`src/rtl/sort_11_drain.sv`:
```
// rtl/sort_11_drain.sv - captures an 11-word parallel frame and drains it one word per handshake.
// Optional adjacent-pair order checking is enabled by defining SORT_ORDER_CHECK_EN.
module sort_11_drain #(
    parameter int WIDTH = 32
) (
    input  logic             clk,
    input  logic             rst,
    input  logic             in_valid,
    output logic             in_ready,
    input  logic [WIDTH-1:0] sort_0,
    input  logic [WIDTH-1:0] sort_1,
    input  logic [WIDTH-1:0] sort_2,
    input  logic [WIDTH-1:0] sort_3,
    input  logic [WIDTH-1:0] sort_4,
    input  logic [WIDTH-1:0] sort_5,
    input  logic [WIDTH-1:0] sort_6,
    input  logic [WIDTH-1:0] sort_7,
    input  logic [WIDTH-1:0] sort_8,
    input  logic [WIDTH-1:0] sort_9,
    input  logic [WIDTH-1:0] sort_10,
    output logic             out_valid,
    input  logic             out_ready,
    output logic [WIDTH-1:0] out_data,
    output logic [3:0]       out_index,
    output logic             out_last,
    output logic             order_err
);

    typedef enum logic {
        IDLE,
        EMIT
    } state_t;

    localparam logic [3:0] LAST_IDX = 4'd10;

    state_t           state_q, state_d;
    logic [3:0]       idx_q, idx_d;
    logic [WIDTH-1:0] bank_q [11];
    logic [WIDTH-1:0] bank_d [11];
    logic [WIDTH-1:0] in_words [11];
    logic             capture;

    always_comb begin
        in_words[0]  = sort_0;
        in_words[1]  = sort_1;
        in_words[2]  = sort_2;
        in_words[3]  = sort_3;
        in_words[4]  = sort_4;
        in_words[5]  = sort_5;
        in_words[6]  = sort_6;
        in_words[7]  = sort_7;
        in_words[8]  = sort_8;
        in_words[9]  = sort_9;
        in_words[10] = sort_10;
    end

    always_comb begin
        state_d   = state_q;
        idx_d     = idx_q;
        bank_d    = bank_q;
        in_ready  = 1'b0;
        out_valid = 1'b0;
        capture   = 1'b0;
        case (state_q)
            IDLE: begin
                in_ready = 1'b1;
                if (in_valid) begin
                    capture = 1'b1;
                    state_d = EMIT;
                    idx_d   = 4'd0;
                    bank_d  = in_words;
                end
            end
            EMIT: begin
                out_valid = 1'b1;
                if (out_ready) begin
                    if (idx_q == LAST_IDX) begin
                        state_d = IDLE;
                        idx_d   = 4'd0;
                    end else begin
                        idx_d = idx_q + 4'd1;
                    end
                end
            end
            default: begin
                state_d = IDLE;
                idx_d   = 4'd0;
            end
        endcase
    end

    // Outputs are gated by out_valid so stale bank contents never leak while idle.
    always_comb begin
        out_data  = out_valid ? bank_q[idx_q] : '0;
        out_index = out_valid ? idx_q : 4'd0;
        out_last  = out_valid && (idx_q == LAST_IDX);
    end

    always_ff @(posedge clk or posedge rst) begin
        if (rst) begin
            state_q <= IDLE;
            idx_q   <= 4'd0;
        end else begin
            state_q <= state_d;
            idx_q   <= idx_d;
        end
    end

    always_ff @(posedge clk) begin
        bank_q <= bank_d;
    end

`ifdef SORT_ORDER_CHECK_EN
    logic order_err_q, order_err_d;
    logic order_viol;

    always_comb begin
        order_viol = 1'b0;
        for (int i = 0; i < 10; i++) begin
            if (in_words[i] > in_words[i+1]) begin
                order_viol = 1'b1;
            end
        end
        order_err_d = capture ? order_viol : order_err_q;
    end

    always_ff @(posedge clk or posedge rst) begin
        if (rst) begin
            order_err_q <= 1'b0;
        end else begin
            order_err_q <= order_err_d;
        end
    end

    assign order_err = order_err_q;
`else
    assign order_err = 1'b0;
`endif

endmodule
```
`config.mk`:
```
export PLATFORM = asap7
export DESIGN_NAME = sort_11_drain
export DESIGN_NICKNAME = d
export VERILOG_FILES = /design/src/rtl/sort_11_drain.sv
export SDC_FILE = /design/constraint.sdc
export NUM_CORES = 1
export LEC_CHECK = 0
export ABC_AREA = 1
export ABC_CLOCK_PERIOD_IN_PS = 480
export BUFFER_PORTS_ARGS = -buffer_cell BUFx4_ASAP7_75t_R
export CAP_MARGIN = 20
export CORE_AREA = 1 1 22.6 22.8
export CORNER = TC
export CTS_CLUSTER_SIZE = 25
export DETAILED_ROUTE_END_ITERATION = 10
export DIE_AREA = 0 0 23.6 23.8
export PLACE_DENSITY = 0.83
export SLEW_MARGIN = 20
export SYNTH_ARGS = -nofsm -noshare
export SYNTH_HDL_FRONTEND = slang
export SYNTH_SLANG_ARGS = --single-unit
```
`constraint.sdc`:
```
# times in ps, capacitances in fF
create_clock -name clk -period 480 [get_ports clk]
set_input_delay 48 -clock clk [delete_from_list [all_inputs] [get_ports clk]]
set_output_delay 48 -clock clk [all_outputs]
set_load 5 [all_outputs]
```
== Yosys cells after proc, flatten, opt, wreduce, memory -nomap -nowiden ==
Index checks and enable logic that the tools add are counted.

* Flip-flop bits (word level): 357
* Output and inout bits: 40
* Word-level logic and storage cells: 38

* $add $sub $neg: 1
* Order comparisons: 1
* Equal/unequal tests: 3
* Muxes and demuxes: 15
* Bitwise operators: 2
* Reduce and logical (&&, ||, !) cells: 3

{| class="wikitable"
|+ Operators by type and width
! operator !! count
|-
| 32-bit binary-select mux with 4-bit select || 1
|-
| 32-bit 2-to-1 mux || 3
|-
| 4-bit 2-to-1 mux || 4
|-
| 4-bit case mux with 2 select lines || 1
|-
| 5-bit >= comparator, second input constant || 1
|-
| 1-bit 2-to-1 mux || 5
|-
| 4-bit NOT with 5-bit output || 1
|-
| 4-bit by 1-bit adder with 4-bit output, second input constant || 1
|-
| 4-bit == test, second input constant || 1
|-
| 2-bit != test, second input constant || 2
|-
| 2-bit AND reduction || 2
|-
| 1-bit case mux with 2 select lines || 1
|-
| 1-bit logical AND || 1
|-
| 1-bit NOT || 1
|}

== Depth between registers and ports, before layout ==
Gate-level depths: netlist of the first run.

* Word-level depth: 5
* Depth in mapped cells: 9

== Worst setup path after synthesis of the first run ==
Ideal clock, no wire load.

* Kind: reg-to-output
* Start point: register state_q
* End point: output port out_data[10]
* Data arrival time: 258.9 ps
* Data required time: 432.0 ps
* Slack: 173.1 ps
* Stages on the path, launching flop included: 5
* Buffers on the path: 3
* Cells stage by stage: DFFASRHQNx1 BUFx2 BUFx3 BUFx2 AOI21x1

* Word-level cells in the longest chain between the ends: 2

{| class="wikitable"
|+ RTL lines
! item !! line !! text
|-
| start, declared || 36 || <nowiki>state_t state_q, state_d;</nowiki>
|-
| start signal, assigned || 104 || <nowiki>state_q <= state_d;</nowiki>
|-
| 1-bit 2-to-1 mux || 64 || <nowiki>case (state_q)</nowiki>
|-
| 32-bit 2-to-1 mux || 94 || <nowiki>out_data = out_valid ? bank_q[idx_q] : '0;</nowiki>
|-
| end, declared || 23 || <nowiki>output logic [WIDTH-1:0] out_data,</nowiki>
|}

Every way passes these cells.

== Worst setup path in the final report of the first run ==
* Start point: register idx_q[0]
* End point: output port out_data[14]

* Word-level cells in the longest chain between the ends: 5

{| class="wikitable"
|+ RTL lines
! item !! line !! text
|-
| start, declared || 37 || <nowiki>logic [3:0] idx_q, idx_d;</nowiki>
|-
| start signal, assigned || 105 || <nowiki>idx_q <= idx_d;</nowiki>
|-
| 4-bit NOT with 5-bit output (implied by the code) || 94 ||
|-
| 32-bit binary-select mux with 4-bit select || 94 ||
|-
| 32-bit 2-to-1 mux (implied by the code) (2 in a row) || 94 ||
|-
| 32-bit 2-to-1 mux || 94 ||
|}

Every way passes these cells. The select of a mux whose other input is x is not followed.

==> results.toml, run 1 <==
[setup_path]
cp_slowest_stage_delay_ps = 66
cp-startpoint = "idx_q[0]"
critPathArrivalTime_ps = 472
ff2ff_setup_slack_ps = 157
critPathMaxFanout = 87
slowest_stage = "DFFASRHQNx1"
path_delay_family = "buffers and inverters"
crit_chain = "BUFx3, BUFx24, NOR2x2, OAI21x1, AOI21x1, OAI21x1, AOI21x1, BUFx4"
cp_num_buf_inv = 3
endpoint_kind = "output port"
cp.required_ps = 432
reg2reg_from = "state_q"
path_class = "register to output port"
cp-start-kind = "register"

[routing]
avgRoutedWirePerCell_um = 2.64
vias = 21200
viasPerCell = 7.20
routed_wl_um = 7760
ant_nets = 0
drtPass1Iterations = 4
first_iter_violations = 562
drc_errors = 0

[run_status]
outcome = "complete, but fails checks"
violations = "negative hold slack, negative setup slack"

[yosys]
syn-cell-area_um2 = 252
synth_comb_area_leader = "compound AO/OA/AOI/OAI gates"
synth-simple-area-share_pct = 22.9
avgSynthCellArea_um2 = 0.131
synth_compound_area_share_pct = 27.2
synth_fa_ha_area_share_pct = 0
async_reset_ff_share_pct = 1.40
synth.area.top_cells = "DFFHQNx1 41%, NOR2x1 20%, AO21x1 13%"
synth_flop_cell = "DFFHQNx1"
synth_seq_area_share_pct = 41.4
synth_cell_types = 30
synth_seq_cells = 357
yosysTopAreaCell = "DFFHQNx1"
syn_inst = 1927
synthXorXnorAreaFrac_pct = 0.127
yosysWarnings = 1
yosysTopAreaCellShare_pct = 40.7

[placement]
detailed_place_hpwl_um = 5320
dpl-instance-area_um2 = 284
place_congestion = 0.594
portBuffers = 394

[clocking]
cts_root_buffer = "BUFx8"
cts_tree = "done"
cts_buffer_depth = 3
clk_pin_slew_ps = 28
clock_sinks = 357
htree_levels = 1
cts_buffers = 20
clock_latency_ps = 93

[pwr]
p_leak_nw = 286
ir_worst_vdd_mv = 11.9
pwr_density_cell_mw_per_mm2 = 16700

[timing]
period_share_pct = 108
timing.slew.headroom_pct = 22.6
clock_skew_ps = 9.95
fin_ws_ps = -40.2
period_needed_ps = 520
slew_viol_final = 0
tightest_slew_ps = 248
setup_viol = 28
rsz0062_at_grt = "true"
hold_viol = 3
setup_tns_ps = -655
fmax_mhz = 1920
whs_ps = -1.82

[floorplan]
fp.coreArea_um2 = 465
fp.dieW_um = 23.6
io-pin-count = 396
rows = 80
initial_core_util_pct = 54.2
die_area_um2 = 562
die_h_um = 23.8

[min_path]
worstHoldStart = "sort_7[27]"
min_path_type = "input pin to register"

[finish]
final_area_um2 = 335
n_antenna_cell = 0
syn_to_final_growth_pct = 32.7
final_cell_mix = "556 x NOR2x1, 547 x BUFx2, 389 x BUFx4, 385 x AO21x1, 352 x DFFHQNx1"
nNetsFinal = 3124
drive_above_1_share_pct = 37.8
final_common_cell = "NOR2x1"

[global_routing]
first_global_vias = 19500
grt_first_pass_wirelength_um = 11100
grt_max_degree = 105
gr-total-overflow = 0
grt_usage_pct = 15.8

[job]
cap_violations = 0
cells in the mapped netlist (2+ instances only):
cell type and count:
NOR2x1 582, AO21x1 385, DFFHQNx1 352, OAI21x1 160, AOI21x1 96, INVx1 68, AND3x1 66, BUFx2 65
AOI22x1 32, BUFx4f 28, BUFx3 25, BUFx6f 22, BUFx12f 14, DFFASRHQNx1 5, BUFx4 3, INVx3 3
NAND2x1 3, AND2x2 2, BUFx5 2, NAND2x2 2, OA21x2 2, XOR2x2 2
through the flow:
step	instances	total power [mW]	setup slack, ps	utilization, %
after floorplan	1931	4.35	173	-
final	2942	5.59	-40.2	71.9
after global routing	2942	5.72	-24.7	71.9
after global placement	2358	4.73	68.9	61.1
after CTS	2878	5.47	8.70	70.5
after detailed placement	2358	4.75	67.9	61.1
worst paths after layout:
path                                end  cells after the start
max in group asynchronous      idx_q[3]                      5
hold / removal              bank_q[123]                      3
setup reg to reg            bank_q[170]                      5
min in group asynchronous       state_q                      5
hold reg to reg              bank_q[74]                      2
setup / recovery           out_data[14]                      8
repair_timing:
item	in CTS	in global routing
setup endpoints to repair	32	29
cloned	1	0
hold buffers	480	64
setup buffers	3	0
resized for setup	6	39
pin swaps	0	23
hold endpoints to repair	359	65
worst register-to-register path: cells and delay by family (launching register included):
kind	cells	stage delay, ps
AND/OR/NAND/NOR	2	112
AO/OA/AOI/OAI	1	27
flip-flops	1	73
buffers and inverters	2	90
layer usage:
layer	routed length (um)	part of all wire [%]	global-route usage, %	up-vias
M1	-	-	-	8015
M2	2630	34	35.1	11100
M3	3810	49	32.9	1739
M4	991	13	5.03	280
M5	336	4.3	3.65	0
M6	0	0	0	0
M7	0	0	0	-
final cells by class:
cell class | instances | area [um2]
Tap cell | 160 | 4.67
Tie cell | 6 | 0.262
Timing Repair inverter | 1 | 0.0875
Multi-Input combinational cell | 1336 | 128
Clock buffer | 33 | 8.15
Inverter | 73 | 3.51
Timing Repair Buffer | 973 | 85.0
Sequential cell | 357 | 105
Clock inverter | 3 | 0.262
Fill cell | 2061 | 131
power breakdown:
| part | internal, mW | leakage (nW) | switching, mW |
|---|---|---|---|
| clock network | 0.353 | 12.8 | 0.316 |
| logic | 1.21 | 191 | 1.57 |
| registers | 1.72 | 81.7 | 0.415 |
| total | 3.29 | 286 | 2.30 |
cell families (layout without fill, tap and decap cells):
| kind of cell | count (synthesis) | count (layout) |
|---|---|---|
| flip-flops | 357 | 357 |
| AO/OA/AOI/OAI | 677 | 677 |
| AND/OR/NAND/NOR | 657 | 657 |
| buffers and inverters | 232 | 1083 |
| other | 2 | 6 |
| XOR/XNOR | 2 | 2 |
flip-flops by register name, indices dropped and copies added, names as in the netlist:
register / count
bank_q: 352
idx_q: 4
state_q: 1
(Power assumes the default switching activity.)
==> run 2, diff against run 1 <==
- GPL_TIMING_DRIVEN: unset -> 0
- REMOVE_ABC_BUFFERS: unset -> 1
==> run 2 against run 1 <==
  * The flow now finishes without violations
  * Via count up 2.6%
  * Count of clock-buffer cells in the layout up 1
  * Routed wire length down 3.7%
  * Sequential power down 2%
  * Die area unchanged
  * Fmax up 12%
  * Highest routed layer unchanged
==> results.toml, run 2 (synthesized netlist as in run 1, its figures left out) <==
[timing]
period_share_pct = 96.6
fmax_mhz = 2160
timing.slew.headroom_pct = 32.3
tightest_slew_ps = 217
whs_ps = 1.91
slew_viol_final = 0
fin_ws_ps = 16.5
period_needed_ps = 464
hold_viol = 0
setup_viol = 0
clock_skew_ps = 10.8

[finish]
n_fill_cell = 1704
final_common_cell = "NOR2x1"
postLayoutCoreUtil_pct = 75.6
largest_register_ffs = 352
drive_above_1_share_pct = 39.6
syn_to_final_growth_pct = 39.4
nNetsFinal = 3219
n_antenna_cell = 0
top_regs = "bank_q x352, idx_q x4, state_q x1"
top_register = "bank_q"
final_cell_mix = "564 x NOR2x1, 556 x BUFx2, 393 x BUFx4, 385 x AO21x1, 352 x DFFHQNx1"

[setup_path]
cp-start-kind = "register"
path_class = "register to output port"
critPathMaxFanout = 10
reg2reg_depth = 9
cp.required_ps = 432
ff2ff_setup_slack_ps = 32
critPathArrivalTime_ps = 416
reg2reg_from = "state_q"
r2r_end = "bank_q[167]"
endpoint_kind = "output port"

[floorplan]
die_area_um2 = 562
fp.dieW_um = 23.6
initial_core_util_pct = 54.2
fp.coreArea_um2 = 465
die_h_um = 23.8
io-pin-count = 396
rows = 80

[global_routing]
gr-total-overflow = 0
first_global_vias = 20200
grt_first_pass_wirelength_um = 10500
grt_max_degree = 115
grt_usage_pct = 14.3

[pwr]
p_leak_nw = 320
ir_worst_vdd_mv = 11.3
pwr_density_cell_mw_per_mm2 = 16500

[clocking]
cts_root_buffer = "BUFx8"
clock_sinks = 357
clock_latency_ps = 93
clk_pin_slew_ps = 18
htree_levels = 1
cts_buffers = 20
cts_tree = "done"
cts_buffer_depth = 3

[routing]
wl_m4_um = 979
drtPass1Iterations = 4
drc_errors = 0
ant_nets = 0
routed.top_layer = "M5"
vias = 21700
viasPerCell = 7.16
routed_wl_um = 7470
avgRoutedWirePerCell_um = 2.46
drt-m2-wl_um = 2410
wl_m3_um = 3710
first_iter_violations = 450

[job]
cap_violations = 0

[run_status]
outcome = "completed"

[min_path]
min_path_type = "input pin to asynchronous set/reset pin"

[placement]
detailed_place_hpwl_um = 4300
place_congestion = 0.539
portBuffers = 394
post-place-ws_ps = -30.8
## run 2: how the worst max path moves through the flow
stage | start | end | slack [ps] | cells past startpoint
2_1_floorplan | idx_q[0] | out_data[0] | -1106 | 6
3_3_place_gp | idx_q[0] | out_data[24] | -1608 | 7
3_5_place_dp | state_q | bank_q[290] | -31 | 10
4_1_cts | idx_q[0] | out_data[0] | 0.09 | 9
5_1_grt | idx_q[2] | out_data[18] | -1 | 10
6_report | idx_q[0] | out_data[25] | 16 | 12
## run 2: report_power, final
| part | switching, mW | total [mW] | internal (mW) | leakage (nW) |
|---|---|---|---|---|
| registers | 0.366 | 2.09 | 1.72 | 81.7 |
| clock network | 0.312 | 0.654 | 0.342 | 12.3 |
| logic | 1.60 | 3.06 | 1.45 | 226 |
## run 2: cell type report
cell class	instances	area [um2]	area share, %
multi-input combinational	1336	128	36.3
sequential	357	105	29.7
timing repair buffer	1067	102	29.1
clock buffer	34	7.99	2.27
tap	160	4.67	1.33
inverter	73	3.73	1.06
tie	6	0.262	0.0746
timing repair inverter	2	0.233	0.0663
clock inverter	2	0.146	0.0414
## run 2: what timing repair did
action                     in CTS  in global routing
cloned                          4                 15
hold endpoints to repair      359                 86
pin swaps                       2                  9
setup endpoints to repair      88                 78
resized for setup              30                 25
hold buffers                  466                 86
setup buffers                   9                 17
## run 2: worst max-delay path, cell delays in order, from the launching register on
cell and delay [ps]:
DFFASRHQNx1 65, BUFx6f 24, BUFx3 21, BUFx6f 24, BUFx6f 25, BUFx6f 25, BUFx6f 26, NOR2x1 17
OAI21x1 13, AOI21x1 17, OAI21x1 14, AOI21x1 15, BUFx4 32
## run 2: metal layers
layer,vias to the layer above,global-route usage [%]
M7,-,0
M6,0,0
M5,0,3.72
M4,318,3.55
M3,1773,30.2
M2,11400,32.1
M1,8205,-
## run 2: through the flow
step           instance area (um2)  std cells  power, mW  TNS [ps]
6_report                       352       3037       5.80         0
5_1_grt                        352       3037       5.96     -1.03
4_1_cts                        340       2920       5.62         0
3_5_place_dp                   295       2408       4.85     -1304
3_3_place_gp                   280       2326       4.55   -509332
2_1_floorplan                  235       1772       4.24   -349085
